Note: the PDK is modified. The flow below ran on ASAP7 with modified .lib files, in which the cells' delays, pin capacitances and power were randomly rescaled. The results are therefore not those of the original ASAP7. The other PDK files (.lef, .gds, wire RC) are unchanged.

`src/rtl/tcnt_counter.sv`:
```
// Timer count generator: prescaled up/down 8-bit counter with software load.
// Produces TCNT, count_enable and a one-cycle step tick for the overflow comparator.
module tcnt_counter #(
   parameter int unsigned DATA_WIDTH = 8
) (
   input  logic                  pclk,
   input  logic                  preset_n,
   input  logic [DATA_WIDTH-1:0] TDR,
   input  logic                  load,
   input  logic                  timer_en,
   input  logic                  count_up_down,
   input  logic [1:0]            cks,
   output logic [DATA_WIDTH-1:0] TCNT,
   output logic                  count_enable,
   output logic                  tick
);

   localparam int unsigned DIV_W = 4;

   typedef enum logic {
      IDLE  = 1'b0,
      COUNT = 1'b1
   } state_t;

   state_t                state;
   state_t                state_nxt;
   logic [DIV_W-1:0]      div_cnt;
   logic [DIV_W-1:0]      div_nxt;
   logic [DIV_W-1:0]      div_term;
   logic [1:0]            cks_q;
   logic [DATA_WIDTH-1:0] tcnt_nxt;
   logic                  tick_nxt;
   logic                  count_enable_nxt;

   // Terminal divider value N-1 with N = 2 << cks
   assign div_term = DIV_W'((32'd2 << cks) - 32'd1);

   // State register
   always_ff @(posedge pclk) begin
      if (!preset_n) begin
         state <= IDLE;
      end else begin
         state <= state_nxt;
      end
   end

   // Next-state logic
   always_comb begin
      state_nxt = state;
      case (state)
         IDLE:    if (timer_en)  state_nxt = COUNT;
         COUNT:   if (!timer_en) state_nxt = IDLE;
         default: state_nxt = IDLE;
      endcase
   end

   // Output / datapath next values; load beats a step, a cks change or disable restarts the divider
   always_comb begin
      tcnt_nxt         = TCNT;
      div_nxt          = div_cnt;
      tick_nxt         = 1'b0;
      count_enable_nxt = (state_nxt == COUNT);
      if (load) begin
         tcnt_nxt = TDR;
         div_nxt  = '0;
      end else if (state_nxt == IDLE) begin
         div_nxt = '0;
      end else if (cks != cks_q) begin
         div_nxt = '0;
      end else if (div_cnt == div_term) begin
         div_nxt  = '0;
         tick_nxt = 1'b1;
         tcnt_nxt = count_up_down ? (TCNT - DATA_WIDTH'(1)) : (TCNT + DATA_WIDTH'(1));
      end else begin
         div_nxt = div_cnt + DIV_W'(1);
      end
   end

   // Registered outputs and divider
   always_ff @(posedge pclk) begin
      if (!preset_n) begin
         TCNT         <= '0;
         count_enable <= 1'b0;
         tick         <= 1'b0;
         div_cnt      <= '0;
         cks_q        <= cks;
      end else begin
         TCNT         <= tcnt_nxt;
         count_enable <= count_enable_nxt;
         tick         <= tick_nxt;
         div_cnt      <= div_nxt;
         cks_q        <= cks;
      end
   end

endmodule

```
`config.mk`:
```
export PLATFORM = asap7
export DESIGN_NAME = tcnt_counter
export DESIGN_NICKNAME = d
export VERILOG_FILES = /design/src/rtl/tcnt_counter.sv
export SDC_FILE = /design/constraint.sdc
export NUM_CORES = 1
export LEC_CHECK = 0
export BC_NLDM_LIB_FILES = /design/modified/asap7sc7p5t_AO_RVT_FF_nldm_211120.lib /design/modified/asap7sc7p5t_INVBUF_RVT_FF_nldm_220122.lib /design/modified/asap7sc7p5t_OA_RVT_FF_nldm_211120.lib /design/modified/asap7sc7p5t_SIMPLE_RVT_FF_nldm_211120.lib /design/modified/asap7sc7p5t_SEQ_RVT_FF_nldm_220123.lib
export BUFFER_PORTS_ARGS = -buffer_cell BUFx2_ASAP7_75t_R
export CORE_UTILIZATION = 55
export CORNER = BC
export DETAILED_ROUTE_END_ITERATION = 8
export PLACE_DENSITY_LB_ADDON = 0.2
export SLEW_MARGIN = 15
export SYNTH_ARGS = -nofsm -noshare
export SYNTH_HDL_FRONTEND = slang
export SYNTH_SLANG_ARGS = --single-unit
```
`constraint.sdc`:
```
# times in ps, capacitances in fF
create_clock -name pclk -period 280 [get_ports pclk]
set_clock_uncertainty 20 [all_clocks]
set_input_delay 14 -clock pclk [delete_from_list [all_inputs] [get_ports pclk]]
set_output_delay 14 -clock pclk [all_outputs]
set_load 2 [all_outputs]
```
`asap7_excerpts/config.mk`:
```
# From asap7/config.mk (excerpt)
# A value set with ?= is a default, which the design's own settings replace.
export DONT_USE_CELLS          = *x1p*_ASAP7* *xp*_ASAP7*
export DONT_USE_CELLS          += SDF* ICG*
export PLACE_DENSITY ?= 0.60
export MIN_ROUTING_LAYER       ?= M2
export MIN_CLK_ROUTING_LAYER   ?= M4
export MAX_ROUTING_LAYER       ?= M7
```
`asap7_excerpts/tech.lef`:
```
# From asap7/lef/asap7_tech_1x_201209.lef (excerpt)
LAYER M1
  TYPE ROUTING ;
  DIRECTION VERTICAL ;
  PITCH 0.036 ;
  WIDTH 0.018 ;
END M1
LAYER M2
  TYPE ROUTING ;
  DIRECTION HORIZONTAL ;
  WIDTH 0.018 ;
  PITCH 0.045 0.036 ;
END M2
LAYER M3
  TYPE ROUTING ;
  DIRECTION VERTICAL ;
  PITCH 0.036 ;
  WIDTH 0.018 ;
END M3
LAYER M4
  TYPE ROUTING ;
  DIRECTION HORIZONTAL ;
  PITCH 0.048 ;
  WIDTH 0.024 ;
END M4
LAYER M5
  TYPE ROUTING ;
  DIRECTION VERTICAL ;
  PITCH 0.048 ;
  WIDTH 0.024 ;
END M5
LAYER M6
  TYPE ROUTING ;
  DIRECTION HORIZONTAL ;
  PITCH 0.064 ;
  WIDTH 0.032 ;
END M6
LAYER M7
  TYPE ROUTING ;
  DIRECTION VERTICAL ;
  PITCH 0.064 ;
  WIDTH 0.032 ;
  TYPE ROUTING ;
  DIRECTION VERTICAL ;
END M7
# From asap7/lef/asap7sc7p5t_28_R_1x_220121a.lef (excerpt)
SITE asap7sc7p5t
  CLASS CORE ;
  SIZE 0.054 BY 0.270 ;
END asap7sc7p5t
```
`asap7_excerpts/setRC.tcl`:
```
# From asap7/setRC.tcl (excerpt)
# Resistance in kohm and capacitance in fF, per um of wire. Final timing uses extracted values instead.
set_layer_rc -layer M2 -resistance 4.62311E-02 -capacitance 1.84542E-01
set_layer_rc -layer M3 -resistance 3.63251E-02 -capacitance 1.53955E-01
set_layer_rc -layer M4 -resistance 2.03083E-02 -capacitance 1.89434E-01
set_layer_rc -layer M5 -resistance 1.93005E-02 -capacitance 1.71593E-01
set_layer_rc -layer M6 -resistance 1.18619E-02 -capacitance 1.76146E-01
set_layer_rc -layer M7 -resistance 1.25311E-02 -capacitance 1.47030E-01
set_wire_rc -signal -resistance 3.23151E-02 -capacitance 1.73323E-01
set_wire_rc -clock -resistance 5.13971E-02 -capacitance 1.44549E-01
```
`asap7_excerpts/modified/cells.lib`:
```
/* modified .lib: these are not the original PDK's values */
/* Excerpt of the modified library that the flow read. Cells: for some kinds of gate, the type with
   the most instances after synthesis of run 1. Some cells of the worst setup path after layout of
   run 1 are included. Delay tables are given for some arcs of that path, cut to the rows and
   columns near its slews and loads. Where several tables fit an arc's edges, the slowest sets its
   delay; tables that set no delay on this path are left out. Further tables are examples, with
   their first few index points only. Units and nominal conditions, the same in each file, are given
   once. Other cells, attributes and tables are omitted. */
/* /design/modified/asap7sc7p5t_AO_RVT_FF_nldm_211120.lib (modified) */
library (asap7sc7p5t_AO_RVT_FF_nldm_211120) {
  delay_model : table_lookup;
  capacitive_load_unit (1,ff);
  leakage_power_unit : "1pW";
  time_unit : "1ps";
  voltage_unit : "1V";
  input_threshold_pct_fall : 50;
  input_threshold_pct_rise : 50;
  nom_voltage : 0.77;
  output_threshold_pct_fall : 50;
  output_threshold_pct_rise : 50;
  slew_lower_threshold_pct_fall : 10;
  slew_lower_threshold_pct_rise : 10;
  slew_upper_threshold_pct_fall : 90;
  slew_upper_threshold_pct_rise : 90;
  lu_table_template (delay_template_7x7_x1) {
    variable_1 : input_net_transition;
    variable_2 : total_output_net_capacitance;
  }
  cell (AO21x1_ASAP7_75t_R) {
    area : 0.08748;
    leakage_power () {
      value : 62.3315;
    }
    pin (Y) {
      direction : output;
      function : "(A1 * A2) + (B)";
      timing () {
        related_pin : "A2";
        timing_sense : positive_unate;
        timing_type : combinational;
        cell_rise (delay_template_7x7_x1) {
          index_1 ("5, 10");
          index_2 ("0.72, 1.44, 2.88");
          values ( \
            "10.9036, 12.9016, 16.4805", \
            "12.1202, 14.1155, 17.6979" \
          );
        }
      }
    }
    pin (A1) {
      direction : input;
      capacitance : 0.570407;
      rise_capacitance : 0.570407;
      fall_capacitance : 0.562669;
    }
    pin (A2) {
      direction : input;
      capacitance : 0.583439;
      rise_capacitance : 0.583439;
      fall_capacitance : 0.583281;
    }
    pin (B) {
      direction : input;
      capacitance : 0.583706;
      rise_capacitance : 0.576673;
      fall_capacitance : 0.583706;
    }
  }
}
/* /design/modified/asap7sc7p5t_INVBUF_RVT_FF_nldm_220122.lib (modified) */
library (asap7sc7p5t_INVBUF_RVT_FF_nldm_211120) {
  lu_table_template (delay_template_7x7_x1) {
    variable_1 : input_net_transition;
    variable_2 : total_output_net_capacitance;
  }
  cell (BUFx2_ASAP7_75t_R) {
    area : 0.0729;
    leakage_power () {
      value : 108.723;
    }
    pin (Y) {
      direction : output;
      function : "A";
      timing () {
        related_pin : "A";
        timing_sense : positive_unate;
        timing_type : combinational;
        cell_rise (delay_template_7x7_x1) {
          index_1 ("5, 10");
          index_2 ("1.44, 2.88, 5.76");
          values ( \
            "10.7797, 12.7225, 16.1674", \
            "12.075, 14.0128, 17.4598" \
          );
        }
      }
    }
    pin (A) {
      direction : input;
      capacitance : 0.55396;
      rise_capacitance : 0.55396;
      fall_capacitance : 0.553638;
    }
  }
  cell (INVx1_ASAP7_75t_R) {
    area : 0.04374;
    leakage_power () {
      value : 32.6162;
    }
    pin (Y) {
      direction : output;
      function : "!A";
      timing () {
        related_pin : "A";
        timing_sense : negative_unate;
        timing_type : combinational;
        cell_fall (delay_template_7x7_x1) {
          index_1 ("40, 80, 160");
          index_2 ("1.44, 2.88, 5.76");
          values ( \
            "11.8452, 17.0118, 24.7974", \
            "15.0377, 21.8591, 32.4205", \
            "18.7505, 27.9032, 41.7178" \
          );
        }
      }
    }
    pin (A) {
      direction : input;
      capacitance : 0.868319;
      rise_capacitance : 0.868271;
      fall_capacitance : 0.868319;
    }
  }
}
/* /design/modified/asap7sc7p5t_OA_RVT_FF_nldm_211120.lib (modified) */
library (asap7sc7p5t_OA_RVT_FF_nldm_211120) {
  lu_table_template (delay_template_7x7_x1) {
    variable_1 : input_net_transition;
    variable_2 : total_output_net_capacitance;
  }
  power_lut_template (power_template_7x7_x1) {
    variable_1 : input_transition_time;
    variable_2 : total_output_net_capacitance;
  }
  cell (OA21x2_ASAP7_75t_R) {
    area : 0.10206;
    leakage_power () {
      value : 150.359;
    }
    pin (Y) {
      direction : output;
      function : "(A1 * B) + (A2 * B)";
      timing () {
        related_pin : "B";
        timing_sense : positive_unate;
        timing_type : combinational;
        when : "(A1 * !A2)";
        cell_rise (delay_template_7x7_x1) {
          index_1 ("5, 10");
          index_2 ("1.44, 2.88");
          values ( \
            "12.0032, 13.8909", \
            "12.6826, 14.5691" \
          );
        }
      }
      internal_power () {
        related_pin : "B";
        when : "(!A1 * A2)";
        rise_power (power_template_7x7_x1) {
          index_1 ("5, 10");
          index_2 ("1.44, 2.88, 5.76");
          values ( \
            "0.212256, 0.222079, 0.233025", \
            "0.206488, 0.215659, 0.227187" \
          );
        }
      }
    }
    pin (A1) {
      direction : input;
      capacitance : 0.630724;
      rise_capacitance : 0.622322;
      fall_capacitance : 0.630724;
    }
    pin (A2) {
      direction : input;
      capacitance : 0.66146;
      rise_capacitance : 0.66146;
      fall_capacitance : 0.661389;
    }
    pin (B) {
      direction : input;
      capacitance : 0.649047;
      rise_capacitance : 0.649047;
      fall_capacitance : 0.641837;
    }
  }
}
/* /design/modified/asap7sc7p5t_SIMPLE_RVT_FF_nldm_211120.lib (modified) */
library (asap7sc7p5t_SIMPLE_RVT_FF_nldm_250407) {
  lu_table_template (delay_template_7x7) {
    variable_1 : input_net_transition;
    variable_2 : total_output_net_capacitance;
  }
  power_lut_template (power_template_7x7) {
    variable_1 : input_transition_time;
    variable_2 : total_output_net_capacitance;
  }
  cell (AND2x2_ASAP7_75t_R) {
    area : 0.08748;
    cell_leakage_power : 80.4228;
    leakage_power () {
      value : 80.4228;
    }
    pin (Y) {
      direction : output;
      function : "(A * B)";
    }
    pin (A) {
      direction : input;
      capacitance : 0.639046;
      rise_capacitance : 0.639046;
      fall_capacitance : 0.626287;
    }
    pin (B) {
      direction : input;
      capacitance : 0.652022;
      rise_capacitance : 0.651037;
      fall_capacitance : 0.652022;
    }
  }
  cell (AND4x2_ASAP7_75t_R) {
    area : 0.11664;
    pin (Y) {
      direction : output;
      function : "(A * B * C * D)";
      timing () {
        related_pin : "B";
        timing_sense : positive_unate;
        timing_type : combinational;
        cell_rise (delay_template_7x7) {
          index_1 ("5, 10, 20");
          index_2 ("1.44, 2.88");
          values ( \
            "18.8152, 21.265", \
            "19.5213, 21.9754", \
            "21.0304, 23.4799" \
          );
        }
      }
    }
    pin (A) {
      direction : input;
      capacitance : 0.742238;
      rise_capacitance : 0.741018;
      fall_capacitance : 0.742238;
    }
    pin (B) {
      direction : input;
      capacitance : 0.693415;
      rise_capacitance : 0.693415;
      fall_capacitance : 0.681069;
    }
    pin (C) {
      direction : input;
      capacitance : 0.690845;
      rise_capacitance : 0.690845;
      fall_capacitance : 0.678098;
    }
    pin (D) {
      direction : input;
      capacitance : 0.710881;
      rise_capacitance : 0.710881;
      fall_capacitance : 0.697064;
    }
  }
  cell (FAx1_ASAP7_75t_R) {
    area : 0.20412;
    cell_leakage_power : 130.887;
    leakage_power () {
      value : 130.887;
    }
    pin (CON) {
      direction : output;
      function : "(!A * !B) + (!A * !CI) + (!B * !CI)";
      timing () {
        related_pin : "B";
        timing_sense : negative_unate;
        timing_type : combinational;
        when : "(!A * CI)";
        cell_rise (delay_template_7x7) {
          index_1 ("10, 20, 40, 80");
          index_2 ("1.44, 2.88, 5.76");
          values ( \
            "23.8446, 32.737, 50.1898", \
            "27.3249, 36.2812, 53.8329", \
            "34.3321, 43.6496, 61.2632", \
            "44.3935, 56.3837, 76.3154" \
          );
        }
      }
    }
    pin (SN) {
      direction : output;
      function : "(A * B * !CI) + (A * !B * CI) + (!A * B * CI) + (!A * !B * !CI)";
    }
    pin (A) {
      direction : input;
      capacitance : 2.6767;
      rise_capacitance : 2.6767;
      fall_capacitance : 2.67423;
    }
    pin (B) {
      direction : input;
      capacitance : 2.93699;
      rise_capacitance : 2.93271;
      fall_capacitance : 2.93699;
    }
    pin (CI) {
      direction : input;
      capacitance : 2.16319;
      rise_capacitance : 2.16024;
      fall_capacitance : 2.16319;
    }
  }
  cell (NAND2x1_ASAP7_75t_R) {
    area : 0.08748;
    cell_leakage_power : 102.962;
    leakage_power () {
      value : 102.962;
    }
    pin (Y) {
      direction : output;
      function : "(!A) + (!B)";
    }
    pin (A) {
      direction : input;
      capacitance : 1.42425;
      rise_capacitance : 1.42425;
      fall_capacitance : 1.37981;
    }
    pin (B) {
      direction : input;
      capacitance : 1.42633;
      rise_capacitance : 1.4242;
      fall_capacitance : 1.42633;
    }
  }
  cell (NAND3x1_ASAP7_75t_R) {
    area : 0.16038;
    pin (Y) {
      direction : output;
      function : "(!A) + (!B) + (!C)";
      timing () {
        related_pin : "C";
        timing_sense : negative_unate;
        timing_type : combinational;
        cell_rise (delay_template_7x7) {
          index_1 ("5, 10");
          index_2 ("0.72, 1.44");
          values ( \
            "7.40037, 8.79254", \
            "8.50143, 9.89978" \
          );
        }
      }
    }
    pin (A) {
      direction : input;
      capacitance : 1.8753;
      rise_capacitance : 1.86948;
      fall_capacitance : 1.8753;
    }
    pin (B) {
      direction : input;
      capacitance : 1.82419;
      rise_capacitance : 1.82419;
      fall_capacitance : 1.76495;
    }
    pin (C) {
      direction : input;
      capacitance : 1.7601;
      rise_capacitance : 1.7601;
      fall_capacitance : 1.6945;
    }
  }
  cell (NOR2x1_ASAP7_75t_R) {
    area : 0.08748;
    cell_leakage_power : 56.4237;
    leakage_power () {
      value : 56.4237;
    }
    pin (Y) {
      direction : output;
      function : "(!A * !B)";
      timing () {
        related_pin : "A";
        timing_sense : negative_unate;
        timing_type : combinational;
        cell_rise (delay_template_7x7) {
          index_1 ("5, 10");
          index_2 ("0.72, 1.44");
          values ( \
            "7.07036, 9.03887", \
            "8.34035, 10.3717" \
          );
        }
      }
    }
    pin (A) {
      direction : input;
      capacitance : 1.1766;
      rise_capacitance : 1.13697;
      fall_capacitance : 1.1766;
    }
    pin (B) {
      direction : input;
      capacitance : 1.19253;
      rise_capacitance : 1.19253;
      fall_capacitance : 1.19041;
    }
  }
  cell (OR3x1_ASAP7_75t_R) {
    area : 0.08748;
    cell_leakage_power : 49.5086;
    leakage_power () {
      value : 49.5086;
    }
    pin (Y) {
      direction : output;
      function : "(A) + (B) + (C)";
    }
    pin (A) {
      direction : input;
      capacitance : 0.692917;
      rise_capacitance : 0.692917;
      fall_capacitance : 0.691615;
    }
    pin (B) {
      direction : input;
      capacitance : 0.649978;
      rise_capacitance : 0.637548;
      fall_capacitance : 0.649978;
    }
    pin (C) {
      direction : input;
      capacitance : 0.685044;
      rise_capacitance : 0.671153;
      fall_capacitance : 0.685044;
    }
  }
  cell (OR4x1_ASAP7_75t_R) {
    area : 0.10206;
    pin (Y) {
      direction : output;
      function : "(A) + (B) + (C) + (D)";
      timing () {
        related_pin : "C";
        timing_sense : positive_unate;
        timing_type : combinational;
        cell_rise (delay_template_7x7) {
          index_1 ("80, 160, 320");
          index_2 ("0.72, 1.44");
          values ( \
            "18.67, 20.5555", \
            "22.1183, 24.1667", \
            "24.8842, 27.2168" \
          );
        }
      }
    }
    pin (A) {
      direction : input;
      capacitance : 0.696346;
      rise_capacitance : 0.696346;
      fall_capacitance : 0.694703;
    }
    pin (B) {
      direction : input;
      capacitance : 0.650464;
      rise_capacitance : 0.638273;
      fall_capacitance : 0.650464;
    }
    pin (C) {
      direction : input;
      capacitance : 0.649074;
      rise_capacitance : 0.635646;
      fall_capacitance : 0.649074;
    }
    pin (D) {
      direction : input;
      capacitance : 0.66827;
      rise_capacitance : 0.65367;
      fall_capacitance : 0.66827;
    }
  }
  cell (XNOR2x2_ASAP7_75t_R) {
    area : 0.16038;
    cell_leakage_power : 109.599;
    leakage_power () {
      value : 109.599;
    }
    pin (Y) {
      direction : output;
      function : "(A * B) + (!A * !B)";
      timing () {
        related_pin : "A";
        timing_sense : negative_unate;
        timing_type : combinational;
        when : "!B";
        cell_fall (delay_template_7x7) {
          index_1 ("5, 10");
          index_2 ("1.44, 2.88");
          values ( \
            "22.9288, 25.3523", \
            "24.2948, 26.7169" \
          );
        }
      }
      internal_power () {
        related_pin : "B";
        rise_power (power_template_7x7) {
          index_1 ("5, 10, 20");
          index_2 ("1.44, 2.88");
          values ( \
            "1.26845, 1.28847", \
            "1.25633, 1.27515", \
            "1.24898, 1.26818" \
          );
        }
      }
    }
    pin (A) {
      direction : input;
      capacitance : 1.42856;
      rise_capacitance : 1.4201;
      fall_capacitance : 1.42856;
    }
    pin (B) {
      direction : input;
      capacitance : 1.33893;
      rise_capacitance : 1.33893;
      fall_capacitance : 1.21205;
    }
  }
}
/* /design/modified/asap7sc7p5t_SEQ_RVT_FF_nldm_220123.lib (modified) */
library (asap7sc7p5t_SEQ_RVT_FF_nldm_220123) {
  lu_table_template (delay_template_7x7) {
    variable_1 : input_net_transition;
    variable_2 : total_output_net_capacitance;
  }
  power_lut_template (passive_power_template_7x1) {
    variable_1 : input_transition_time;
  }
  cell (DFFHQNx1_ASAP7_75t_R) {
    area : 0.2916;
    leakage_power () {
      value : 209.47;
    }
    pin (QN) {
      direction : output;
      function : "IQN";
      timing () {
        related_pin : "CLK";
        timing_sense : non_unate;
        timing_type : rising_edge;
        cell_rise (delay_template_7x7) {
          index_1 ("10, 20");
          index_2 ("2.88, 5.76, 11.52, 23.04");
          values ( \
            "36.5799, 44.1637, 57.42, 82.6477", \
            "38.7367, 46.3047, 59.549, 84.7845" \
          );
        }
      }
    }
    pin (CLK) {
      direction : input;
      capacitance : 0.579431;
      rise_capacitance : 0.574368;
      fall_capacitance : 0.579431;
      internal_power () {
        when : "(!D * !QN)";
        fall_power (passive_power_template_7x1) {
          index_1 ("5, 10, 20");
          values ( \
            "1.06571, 1.05711, 1.04945" \
          );
        }
      }
    }
    pin (D) {
      direction : input;
      capacitance : 0.689698;
      rise_capacitance : 0.689698;
      fall_capacitance : 0.687374;
    }
    ff (IQN,IQNN) {
      clocked_on : "CLK";
      next_state : "!D";
    }
  }
}
```
Results with the modified .lib:
After elaboration in Yosys (flattened, before gate mapping)
Index checks and enable logic that the tools add are counted.

cells by class
  add/subtract/negate cells = 4
  multipliers = 0
  div/mod/pow operators = 0
  $lt $le $gt $ge = 0
  equal/unequal tests = 3
  shifts and indexed selects = 1
  multiplexer cells = 7
  bitwise operators = 2
  reductions and logical operators = 5

operators with widths
  operator             count
  $mux 8               5
  $add 8x1->8 const B  1
  $sub 8x1->8 const B  1
  $reduce_or 5->1      1
  $add 4x1->4 const B  1
  $eq 4x4->1           1
  $reduce_bool 2->1    2
  $reduce_or 4->1      1
  $shl 2x2->4 const A  1
  $sub 4x1->4 const B  1
  $reduce_and 3->1     1
  $mux 1               2
  $ne 2x2->1           1
  $ne 2x2->1 const B   1
  $not 1->1            2

word-level totals
  register bits = 16
  latch bits = 0
  memory bits (writable) = 0
  memory bits (read-only) = 0
  input port bits = 15
  output and inout port bits = 10
  memories kept = 0

Logic depth before layout (Yosys ltp)
Gate-level depths: netlist of run 1.

  word-level depth = 7
  depth in mapped cells = 9
  mapped depth without buffers = 8

Worst setup path before layout of run 1
OpenSTA, ideal clock, no wires.

  path kind = reg-to-reg
  from = reg TCNT[0]
  to = reg TCNT[6]
  setup time = 12.5 ps
  arrival time = 193.4 ps
  data required time = 247.5 ps
  slack = 54.1 ps
  cell stages (with the launch flop) = 10
  clock period less this slack = 225.9 ps
  cells stage by stage = DFFHQNx1 > BUFx3 > INVx1 > FAx1 > OR4x1 > AO21x1 > OA21x2 > XNOR2x2 > NAND3x1 > AND4x2

on the way
  cells in the longest elaborated chain, start to end = 6
  elaborated cells between the ends (all ways) = 7
  classes of those cells = add/sub (2); mux (5)

ends and longest elaborated chain
  item                                        line  source
  start: declaration                          13    output logic [DATA_WIDTH-1:0] TCNT,
  start signal: assignment                    88    TCNT <= tcnt_nxt;
  $add 8x1->8 or $sub 8x1->8 (tied branches)  73    tcnt_nxt = count_up_down ? (TCNT - DATA_WIDTH'(1)) : (TCNT + DATA_WIDTH'(1));
  $mux 8 (*)                                  73
  $mux 8 (*)                                  70    end else if (div_cnt == div_term) begin
  $mux 8 (*)                                  68    end else if (cks != cks_q) begin
  $mux 8 (*)                                  66    end else if (state_nxt == IDLE) begin
  $mux 8 (*)                                  63    if (load) begin

Every way passes the cells marked *; elsewhere a longest branch is shown, timed or not. The select of a mux whose other input is x is not followed.
A chain may end at the register's enable or synchronous reset.

Final worst setup path of run 1
Ends and elaborated chain as after synthesis.

The excerpt's cells in the synthesized netlist of run 1
cells by type
  cell                           count  area of all instances (um^2)
  DFFHQNx1                       16     4.666
  INVx1                          16     0.700
  AND2x2                         8      0.700
  XNOR2x2                        7      1.123
  OA21x2                         7      0.714
  OR3x1                          7      0.612
  AO21x1                         5      0.437
  AND4x2                         4      0.467
  NAND2x1                        4      0.350
  BUFx2                          4      0.292
  OR4x1                          3      0.306
  NOR2x1                         3      0.262
  NAND3x1                        2      0.321
  FAx1                           1      0.204
  types not in the excerpt (22)  45     5.701
  all cells                      132    16.854

Worst setup path after layout of run 1, arc by arc
With extracted wires. A load is pins plus wire; the timer also models wire resistance, so a delay can differ from the table's value at that load.

start of the path
  path kind = reg-to-reg
  clock arrival at the launching flip-flop = 27.6 ps

arc by arc
  cell      arc      edge in and out  input wire delay (ps)  input transition (ps)  fanout  output load (fF)  cell delay (ps)  output arrival (ps)
  DFFHQNx1  CLK->QN  rise->rise       0.0                    19.0                   6       6.76              48.0             75.6
  INVx1     A->Y     rise->fall       0.7                    40.8                   2       3.78              19.3             95.7
  FAx1      B->CON   fall->rise       0.4                    26.0                   5       4.73              49.6             145.7
  OR4x1     C->Y     rise->rise       0.3                    83.1                   1       0.62              18.5             164.6
  AO21x1    A2->Y    rise->rise       0.0                    6.8                    1       0.78              11.5             176.1
  OA21x2    B->Y     rise->rise       0.1                    7.3                    1       1.47              12.3             188.5
  XNOR2x2   A->Y     rise->fall       0.1                    6.7                    1       1.83              23.9             212.5
  NAND3x1   C->Y     fall->rise       0.2                    9.2                    1       0.79              8.4              221.2
  AND4x2    B->Y     rise->rise       0.0                    14.1                   1       0.61              18.7             240.0
  BUFx2     A->Y     rise->rise       0.0                    6.8                    1       0.74              10.3             250.3

end of the path
  arrival time = 250.3 ps
  data required time = 282.8 ps
  slack = 32.4 ps

Results with the modified .lib:
==> run metrics, run 1 <==
status finished clean; Final ANT Viol Nets 0; Final Hold Viols 0; Critical Path End Type flip-flop; CTS max path bufs 2; Hold Crit Class in2reg; total wire length between 300 and 400 um; Via Count 1374; Max-Cap Viols 0; critical path startpoint category flip-flop; Primary FF master, synth DFFHQNx1; launch point of the worst path TCNT[0]; total of warnings raised by yosys 1; Slowest cell on crit path FAx1; Syn Area/Cell 0.128 sq um; Post-Syn Area 16.9 sq um; R2R depth 9; RSZ-0062 raised after global routing no; CP Max Fanout 6; FMAX just over 4000 MHz; Peak supply drop approximately 7.6 mV; Clock Pin Slew Worst Setup and Hold Paths 19 ps; DR pass1 iterations 2; r2r startpoint TCNT[0]; critical path class reg2reg; post-synthesis sequential area ratio roughly 28%; Die H roughly 7.5 um; aggregate negative setup slack 0 ps; power per cell area about 12000 mW/mm^2; hold_buf cts 31; Net count, final roughly 200; final core utilization 71.4%; first-pass GRT wire length approximately 540 um; Period minus WS final between 200 and 250 ps; Critical Path RT around 280 ps; max_slew headroom around 72%; worst hold start TDR[2]; Design Area, Final around 21 sq um; Std-Cell Rows 20; die area 56.8 sq um; WL M3 roughly 160 um; H-tree depth 1; WHS Path Cells 4; area of the core between 20 and 30 sq um; critical path, cell by cell INVx1 > FAx1 > OR4x1 > AO21x1 > OA21x2 > XNOR2x2 > NAND3x1 > AND4x2 > BUFx2; Detailed Place HPWL 223 um; Post-Synthesis Cells 132; DR vias/cell roughly 6.2; gpl congestion ~0.48; DRC errors left 0; largest cells by area after synthesis DFFHQNx1 28%, XNOR2x2 6.7%, XOR2x2 4.8%; Synth area leader DFFHQNx1; post-cts sizing count 0; Final setup violation count 0; I/O Buffers 24; Synth cell types 36; Post-CTS Setup Bufs 0; Syn Nets between 100 and 150; grt total ovfl 0; Ant. Diodes 0; P_leak about 14 nW; FF+latch count, synth 16; GR Util All Layers between 7 and 8%; M4 wire length 35 um; # IOs 25; top cell type's share of synthesized area between 20% and 30%; # clock sinks 16; worst-margin pin slew 88.9 ps; Crit path arrival time 250 ps; clock root cell BUFx2; WL M2 between 100 and 150 um; CTS Buf Count 3; largest net degree at the start of global routing 14; initial DRC count 22; width of the die between 7 and 8 um; asr flop ratio synth 0%; vias in the first global route ~1300; slowest stage delay, CP about 50 ps; post-placement cell area between 15 and 20 sq um; Slew Limit Fails 0; TritonCTS clock tree done; clock latency on the worst-skew pair between 20 and 30 ps; Area growth syn-to-layout 26.0%; wire length per cell between 1.5 and 2 um; Initial Util a little under three fifths; most frequent cells after synthesis 16 x DFFHQNx1, 16 x INVx1, 8 x AND2x2; final worst-path cycle share ~90%; layout cell share with drive strength beyond 1 58.6%
## kinds of logic (layout without fill, tap and decap cells)
family | count (synthesis) | count (layout) | synth area share, %
compound gates | 25 | 25 | 17.0
xor+xnor | 14 | 14 | 13.5
fa+ha+maj | 1 | 1 | 1.21
buf+inv | 28 | 77 | 11.7
flops | 16 | 16 | 27.7
simple gates | 48 | 48 | 28.9
## routing by layer
metal | up-vias | global-route usage [%] | part of all wire, %
M2 | 725 | 16.5 | 39
M3 | 100 | 14.3 | 46
M7 | - | 0 | 0
M6 | 0 | 0 | 0
M4 | 15 | 2.66 | 10
M5 | 0 | 2.28 | 3.3
M1 | 534 | - | -
## cell usage in the layout, fill, tap and decap left out, drive strengths merged
master	count
OR3	7
BUF	59
NAND3	2
AO21	6
INV	18
FA	1
NOR2	4
OA21	7
OA211	4
XNOR2	9
AO31	1
AND4	8
AOI21	1
AND2	10
OAI21	3
AO32	2
OR4	3
OA31	1
NAND2	4
AND3	8
XOR2	5
OR2	2
DFFHQN	16
## registers in the layout, summed over array words and instances (netlist names)
| name | cells |
|---|---|
| tick | 1 |
| cks_q | 2 |
| count_enable | 1 |
| TCNT | 8 |
| div_cnt | 4 |
## stage by stage
stage | power, mW | worst slack [ps] | cells | hold slack, ps
after floorplan | 0.196 | 54.1 | 132 | -13.6
after global placement | 0.204 | 46.5 | 186 | 0.0830
after detailed placement | 0.204 | 42.8 | 186 | 0.358
after CTS | 0.258 | 35.4 | 221 | 1.23
after global routing | 0.263 | 28.8 | 221 | 1.91
final | 0.258 | 32.4 | 221 | 2.59
## critical path, delay by kind of cell (launching register included)
kind | cells | cell delay (ps)
AO/OA/AOI/OAI | 2 | 24
adder cells (fa/ha/maj) | 1 | 50
flip-flops | 1 | 48
buffers and inverters | 2 | 30
XOR/XNOR | 1 | 24
AND/OR/NAND/NOR | 3 | 46
## where the power goes
group,internal (mW),switching (mW)
Clock,0.0185,0.0310
Sequential,0.130,0.00702
Combinational,0.0402,0.0311
Total,0.189,0.0692
## layout make-up
class / count / area, sq um
flip-flops and latches: 16 / 4.67
repair buffers: 55 / 4.01
well taps: 40 / 1.17
inverters: 18 / 0.831
fillers: 152 / 8.51
clock buffers: 4 / 0.335
multi-input cells: 88 / 10.2
## path summary, 6_finish.rpt
path / endpoint / slack [ps]
hold reg to reg: div_cnt[0] / 24
hold / removal: TCNT[2] / 3
setup reg to reg: TCNT[6] / 32
setup / recovery: TCNT[6] / 32
Note: power is estimated with default switching activity, not from simulation.
==> run 2, diff against run 1 <==
--- a/config.mk
+++ b/config.mk
@@ -7,8 +7,9 @@
 export LEC_CHECK = 0
 export BC_NLDM_LIB_FILES = /design/modified/asap7sc7p5t_AO_RVT_FF_nldm_211120.lib /design/modified/asap7sc7p5t_INVBUF_RVT_FF_nldm_220122.lib /design/modified/asap7sc7p5t_OA_RVT_FF_nldm_211120.lib /design/modified/asap7sc7p5t_SIMPLE_RVT_FF_nldm_211120.lib /design/modified/asap7sc7p5t_SEQ_RVT_FF_nldm_220123.lib
 export BUFFER_PORTS_ARGS = -buffer_cell BUFx2_ASAP7_75t_R
-export CORE_UTILIZATION = 55
+export CORE_UTILIZATION = 57
 export CORNER = BC
+export CTS_BUF_LIST = BUFx8_ASAP7_75t_R
 export DETAILED_ROUTE_END_ITERATION = 8
 export PLACE_DENSITY_LB_ADDON = 0.2
 export SLEW_MARGIN = 15
Results with the modified .lib:
==> run 2 against run 1 <==
Effect of this change: first-iteration DRC count rose by 120%; combinational power shrank 3.1%; global-route usage is 0.38 points lower; wire length down 9.8%; die area is 2.6% lower; power grew 7.3%; hold slack worse by 1.8 ps; final cell count shrank 3.6%; sequential share of layout area increased by 0.24 points; critical path type unchanged; largest cell class unchanged.
==> run metrics, run 2 (synthesis gave the netlist of run 1 again) <==
status finished clean (unchanged); layout cell share with drive strength beyond 1 57.1% (was 58.6%); first-pass GRT wire length 511 um (was 543 um); Critical Path End Type flip-flop (unchanged); CP delay by family, top adder cells (unchanged); Setup WS pre-CTS 41.2 ps (was 42.8 ps); GR Layer Usage M3 13.7% (was 14.3%); clock root cell BUFx8 (was BUFx2); Post-CTS Setup Bufs 0 (unchanged); slowest stage delay, CP 49 ps (was 50 ps); power per cell area 13200 mW/mm^2 (was 12200 mW/mm^2); largest net degree at the start of global routing 14 (unchanged); post-placement cell area 18.6 sq um (about the same); Internal 210 uW (was 189 uW); commonest non-fill, non-tap cell in the layout BUFx2 (unchanged); die area 55.3 sq um (was 56.8 sq um); aggregate negative setup slack 0 ps (unchanged); area of the core 27.7 sq um (was 29.7 sq um); I/O Buffers 24 (unchanged); Peak supply drop 6.80 mV (was 7.56 mV); placed insts 184 (was 186); switching fraction of total power 24.2% (was 26.8%); Power Total 277 uW (was 258 uW); Net Switching 67.1 uW (was 69.2 uW); Net count, final 193 (was 198); Std-Cell Rows 19 (was 20); GRT M2 Usage 14.8% (was 16.5%); GR Util All Layers 6.94% (was 7.32%); critical path depth 8 (was 9); CTS max path bufs 2 (unchanged); Crit path arrival time 238 ps (was 250 ps); P_leak 14.4 nW (about the same); Hold Crit Class in2reg (unchanged); worst-margin pin slew 85.1 ps (was 88.9 ps); Period minus WS final 236 ps (was 248 ps); Die H 7.44 um (was 7.54 um); DRC errors left 0 (unchanged); Final Hold Viols 0 (unchanged); RSZ-0062 raised after global routing no (unchanged); critical path, cell by cell INVx1 > FAx1 > OR4x1 > AO21x1 > OA21x2 > XNOR2x2 > NAND3x1 > AND4x2 (was INVx1 > FAx1 > OR4x1 > AO21x1 > OA21x2 > XNOR2x2 > NAND3x1 > AND4x2 > BUFx2); Comb pwr share 24.9% (was 27.6%); Hold WS 0.813 ps (was 2.59 ps); R2R depth 8 (was 9); most frequent cells in the layout 50 x BUFx2, 16 x DFFHQNx1, 16 x INVx1, 8 x AND2x2 (was 58 x BUFx2, 16 x DFFHQNx1, 16 x INVx1, 8 x AND2x2); CP Max Fanout 6 (unchanged); Max-Cap Viols 0 (unchanged); max_slew headroom 73.4% (was 72.2%); wire length per cell 1.42 um (was 1.52 um); Finished Layout Cells 213 (was 221); M4 wire length 36 um (was 35 um); Clock Pin Slew Worst Setup and Hold Paths 9 ps (was 19 ps); Buf/Inv on CP 1 (was 2); clock power share 25.0% (was 19.2%); initial DRC count 48 (was 22); final worst setup slack 44.3 ps (was 32.4 ps); Final setup violation count 0 (unchanged); Slowest cell on crit path FAx1 (unchanged); FMAX 4240 MHz (was 4040 MHz); critical path startpoint category flip-flop (unchanged); WHS Path Cells 3 (was 4); vias in the first global route 1200 (was 1269); DR vias/cell 5.85 (was 6.22); clock latency on the worst-skew pair 28 ps (about the same); Detailed Place HPWL 218 um (was 223 um); post-cts sizing count 0 (unchanged); DR pass1 iterations 2 (unchanged); critical path class reg2reg (unchanged); Initial Util 60.8% (was 56.7%); H-tree depth 1 (unchanged); M4 Use GR 3.19% (was 2.66%); grt total ovfl 0 (unchanged); final core utilization 75.8% (was 71.4%); biggest regs TCNT x8, div_cnt x4, cks_q x2 (unchanged); Most Used Layer, Global Route M2 (unchanged); WL M3 146 um (was 156 um); WL M2 110 um (was 132 um); Critical Path RT 282 ps (was 283 ps); Design Area, Final 21.0 sq um (was 21.2 sq um); max FFs per register 8 (unchanged); # IOs 25 (unchanged); CTS Buf Count 3 (unchanged); # clock sinks 16 (unchanged); gpl congestion 0.489 (was 0.476); Slew Limit Fails 0 (unchanged); final worst-path cycle share 84.2% (was 88.4%); sequential power share 50.1% (was 53.2%); Top reg by flops TCNT (unchanged); width of the die 7.44 um (was 7.54 um); total wire length 303 um (was 336 um); Ant. Diodes 0 (unchanged); Final ANT Viol Nets 0 (unchanged); Area growth syn-to-layout 24.6% (was 26.0%); TritonCTS clock tree done (unchanged); Via Count 1246 (was 1374)
[run 2: worst min-delay path: cells and delay by family]
kind	cells	cell delay, ps
and+or+nand+nor	2	28
buffers and inverters	1	15
[run 2: final cells by class]
cell class / instances / area, sq um
Fill cell: 144 / 6.71
Timing Repair Buffer: 50 / 3.65
Sequential cell: 16 / 4.67
Inverter: 18 / 0.831
Tap cell: 38 / 1.11
Clock buffer: 3 / 0.525
Multi-Input combinational cell: 88 / 10.2
[run 2: path summary, 6_finish.rpt]
check | start | endpoint | slack [ps]
worst max-delay path | TCNT[0] | TCNT[6] | 44
worst min-delay path | load | TCNT[6] | 0.8
worst max register to register | TCNT[0] | TCNT[6] | 44
worst min register to register | div_cnt[0] | div_cnt[0] | 24
[run 2: per-layer routing]
layer | vias to the layer above | part of all wire [%]
M3 | 80 | 48
M6 | 0 | 0
M4 | 11 | 12
M2 | 632 | 36
M7 | - | 0
M1 | 523 | -
M5 | 0 | 3.3
[run 2: timing repair]
action | 4_1_cts | 5_1_grt
endpoints found under the setup margin | 0 | 0
hold buffers | 26 | 0
endpoints found under the hold margin | 15 | 0
[run 2: power by group through the flow]
stage          clock (mW)  sequential (mW)  combinational, mW
3_5_place_dp            0            0.142             0.0623
5_1_grt            0.0722            0.139             0.0714
6_report           0.0692            0.139             0.0691
3_3_place_gp            0            0.142             0.0620
2_1_floorplan           0            0.138             0.0578
4_1_cts            0.0700            0.139             0.0691
==> run 3, diff against run 2 <==
--- a/config.mk
+++ b/config.mk
@@ -7,7 +7,7 @@
 export LEC_CHECK = 0
 export BC_NLDM_LIB_FILES = /design/modified/asap7sc7p5t_AO_RVT_FF_nldm_211120.lib /design/modified/asap7sc7p5t_INVBUF_RVT_FF_nldm_220122.lib /design/modified/asap7sc7p5t_OA_RVT_FF_nldm_211120.lib /design/modified/asap7sc7p5t_SIMPLE_RVT_FF_nldm_211120.lib /design/modified/asap7sc7p5t_SEQ_RVT_FF_nldm_220123.lib
 export BUFFER_PORTS_ARGS = -buffer_cell BUFx2_ASAP7_75t_R
-export CORE_UTILIZATION = 57
+export CORE_UTILIZATION = 52
 export CORNER = BC
 export CTS_BUF_LIST = BUFx8_ASAP7_75t_R
 export DETAILED_ROUTE_END_ITERATION = 8
==> constraint.sdc (replaced) <==
# times in ps, capacitances in fF
create_clock -name pclk -period 210 [get_ports pclk]
set_clock_uncertainty 20 [all_clocks]
set_input_delay 10.5 -clock pclk [delete_from_list [all_inputs] [get_ports pclk]]
set_output_delay 10.5 -clock pclk [all_outputs]
set_load 2 [all_outputs]
Results with the modified .lib:
==> run 3 against run 2 <==
Effect of this change: final cell count increased by 7.0%; die area rose by 7.0%; clock power grew 62%; cell area rose by 5.9%; core utilization down 2.5 points; global-route usage rose by 0.59 points; critical path type unchanged; largest power group unchanged.
==> run metrics, run 3 (synthesis gave the netlist of run 1 again) <==
status finished clean (unchanged); largest net degree at the start of global routing 12 (was 14); power per cell area 17800 mW/mm^2 (was 13200 mW/mm^2); Ant. Diodes 0 (unchanged); die area 59.2 sq um (was 55.3 sq um); Initial Util 55.6% (was 60.8%); Crit path arrival time 208 ps (was 238 ps); wire length per cell 1.47 um (was 1.42 um); DR pass1 iterations 2 (unchanged); GR Util All Layers 7.53% (was 6.94%); Critical Path End Type flip-flop (unchanged); width of the die 7.69 um (was 7.44 um); layout cell share with drive strength beyond 1 61.7% (was 57.1%); CTS Buf Count 3 (unchanged); M4 Use GR 3.32% (was 3.19%); placed insts 191 (was 184); Net count, final 205 (was 193); CP delay by family, top simple AND/OR/NAND/NOR gates (was adder cells); grt total ovfl 0 (unchanged); DR vias/cell 5.90 (was 5.85); r2r startpoint TCNT[0] (unchanged); Area growth syn-to-layout 31.9% (was 24.6%); CP Max Fanout 4 (was 6); Worst R2R End TCNT[6] (unchanged); Max-Cap Viols 0 (unchanged); commonest non-fill, non-tap cell in the layout BUFx2 (unchanged); # IOs 25 (unchanged); max FFs per register 8 (unchanged); H-tree depth 1 (unchanged); total wire length 335 um (was 303 um); FMAX 4850 MHz (was 4240 MHz); DRC errors left 0 (unchanged); initial DRC count 47 (was 48); TritonCTS clock tree done (unchanged); worst hold start load (unchanged); Top reg by flops TCNT (unchanged); Period minus WS final 206 ps (was 236 ps); Hold Crit Class in2reg (unchanged); gpl congestion 0.470 (was 0.489); Slew Limit Fails 0 (unchanged); Slowest cell on crit path DFFHQNx1 (was FAx1); RSZ-0062 raised after global routing no (unchanged); Final ANT Viol Nets 0 (unchanged); most frequent cells in the layout 57 x BUFx2, 15 x DFFHQNx1, 14 x INVx1, 8 x AND2x2 (was 50 x BUFx2, 16 x DFFHQNx1, 16 x INVx1, 8 x AND2x2); P_leak 15.6 nW (was 14.4 nW); Via Count 1346 (was 1246); slowest stage delay, CP 38 ps (was 49 ps); CTS max path bufs 2 (unchanged); Detailed Place HPWL 236 um (was 218 um); Power Total 397 uW (was 277 uW); clock latency on the worst-skew pair 28 ps (about the same); GRT M2 Usage 16.5% (was 14.8%); R2R depth 9 (was 8); I/O Buffers 24 (unchanged); worst-margin pin slew 81.0 ps (was 85.1 ps); GR Layer Usage M3 14.9% (was 13.7%); vias in the first global route 1343 (was 1200); post-cts sizing count 0 (unchanged); WHS Path Cells 4 (was 3); Most Used Layer, Global Route M2 (unchanged); critical path startpoint category flip-flop (unchanged); final worst-path cycle share 98.2% (was 84.2%); Peak supply drop 10.8 mV (was 6.80 mV); critical path, cell by cell INVx3 > FAx1 > BUFx3 > AND4x1 > OA21x2 > XNOR2x2 > NAND3x1 > AND4x2 > BUFx2 (was INVx1 > FAx1 > OR4x1 > AO21x1 > OA21x2 > XNOR2x2 > NAND3x1 > AND4x2); Clock Pin Slew Worst Setup and Hold Paths 9 ps (about the same); biggest regs TCNT x8, div_cnt x4, cks_q x2 (unchanged); Std-Cell Rows 20 (was 19); clock root cell BUFx8 (unchanged); Critical Path RT 211 ps (was 282 ps); first-pass GRT wire length 573 um (was 511 um); Final Hold Viols 0 (unchanged); Final setup violation count 0 (unchanged); Hold EP TCNT[0] (was TCNT[6]); Die H 7.69 um (was 7.44 um); max_slew headroom 74.7% (was 73.4%); # clock sinks 16 (unchanged); area of the core 30.3 sq um (was 27.7 sq um); Finished Layout Cells 228 (was 213); critical path class reg2reg (unchanged); R2R Setup Slk 4 ps (was 44 ps); Buf/Inv on CP 3 (was 1)
[run 3: cell types whose count changed in the layout (fill, tap and decap cells not counted)]
cell      change
BUFx2         +7
BUFx3         +5
BUFx8         +1
DFFHQNx1      -1
DFFHQNx2      +1
INVx1         -2
INVx2         +1
INVx3         +1
[run 3: worst max-delay path by stage]
stage	startpoint	to	slack [ps]	cells past startpoint
floorplan	TCNT[1]	TCNT[6]	-3	8
global placement	TCNT[0]	TCNT[6]	15	8
detailed placement	TCNT[0]	TCNT[6]	11	8
global route	TCNT[1]	TCNT[6]	0.9	9
CTS	TCNT[0]	TCNT[6]	5	9
finish	TCNT[0]	TCNT[6]	4	9
[run 3: stage by stage]
stage | worst slack [ps] | util, % | hold slack, ps | setup TNS, ps | instance area, sq um
global placement | 15.0 | 63.1 | -3.41 | 0 | 19.1
finish | 3.85 | 73.3 | 0.0950 | 0 | 22.2
floorplan | -2.62 | - | -17.1 | -2.62 | 16.9
detailed placement | 11.3 | 63.1 | -2.95 | 0 | 19.1
CTS | 4.58 | 73.3 | 0.400 | 0 | 22.2
global route | 0.890 | 73.3 | 0.488 | 0 | 22.2
[run 3: report_power, final]
part	internal (mW)	switching [mW]
registers	0.176	0.00797
logic	0.0567	0.0438
clock network	0.0689	0.0432
[run 3: layout make-up]
cell class,instances,area (sq um)
clock buffers,4,0.700
fillers,162,8.09
inverters,18,0.875
multi-input cells,88,10.2
flip-flops and latches,16,4.68
well taps,40,1.17
repair buffers,62,4.59
[run 3: per-layer routing]
layer | wire length, um | vias to the layer above
M1 | - | 548
M3 | 158 | 85
M4 | 43 | 10
M2 | 125 | 703
M5 | 8 | 0
M6 | 0 | 0
M7 | 0 | -
[run 3: repair_timing]
item,in CTS,in global routing
setup endpoints to repair,0,0
endpoints found under the hold margin,16,0
hold buffers,33,0
setup buffers,0,0
[run 3: worst register-to-register path, stage delays in order (launching register included)]
cell      delay (ps)
DFFHQNx1          38
INVx3              9
FAx1              24
BUFx3             19
AND4x1            17
OA21x2            12
XNOR2x2           24
NAND3x1            8
AND4x2            19
BUFx2             11
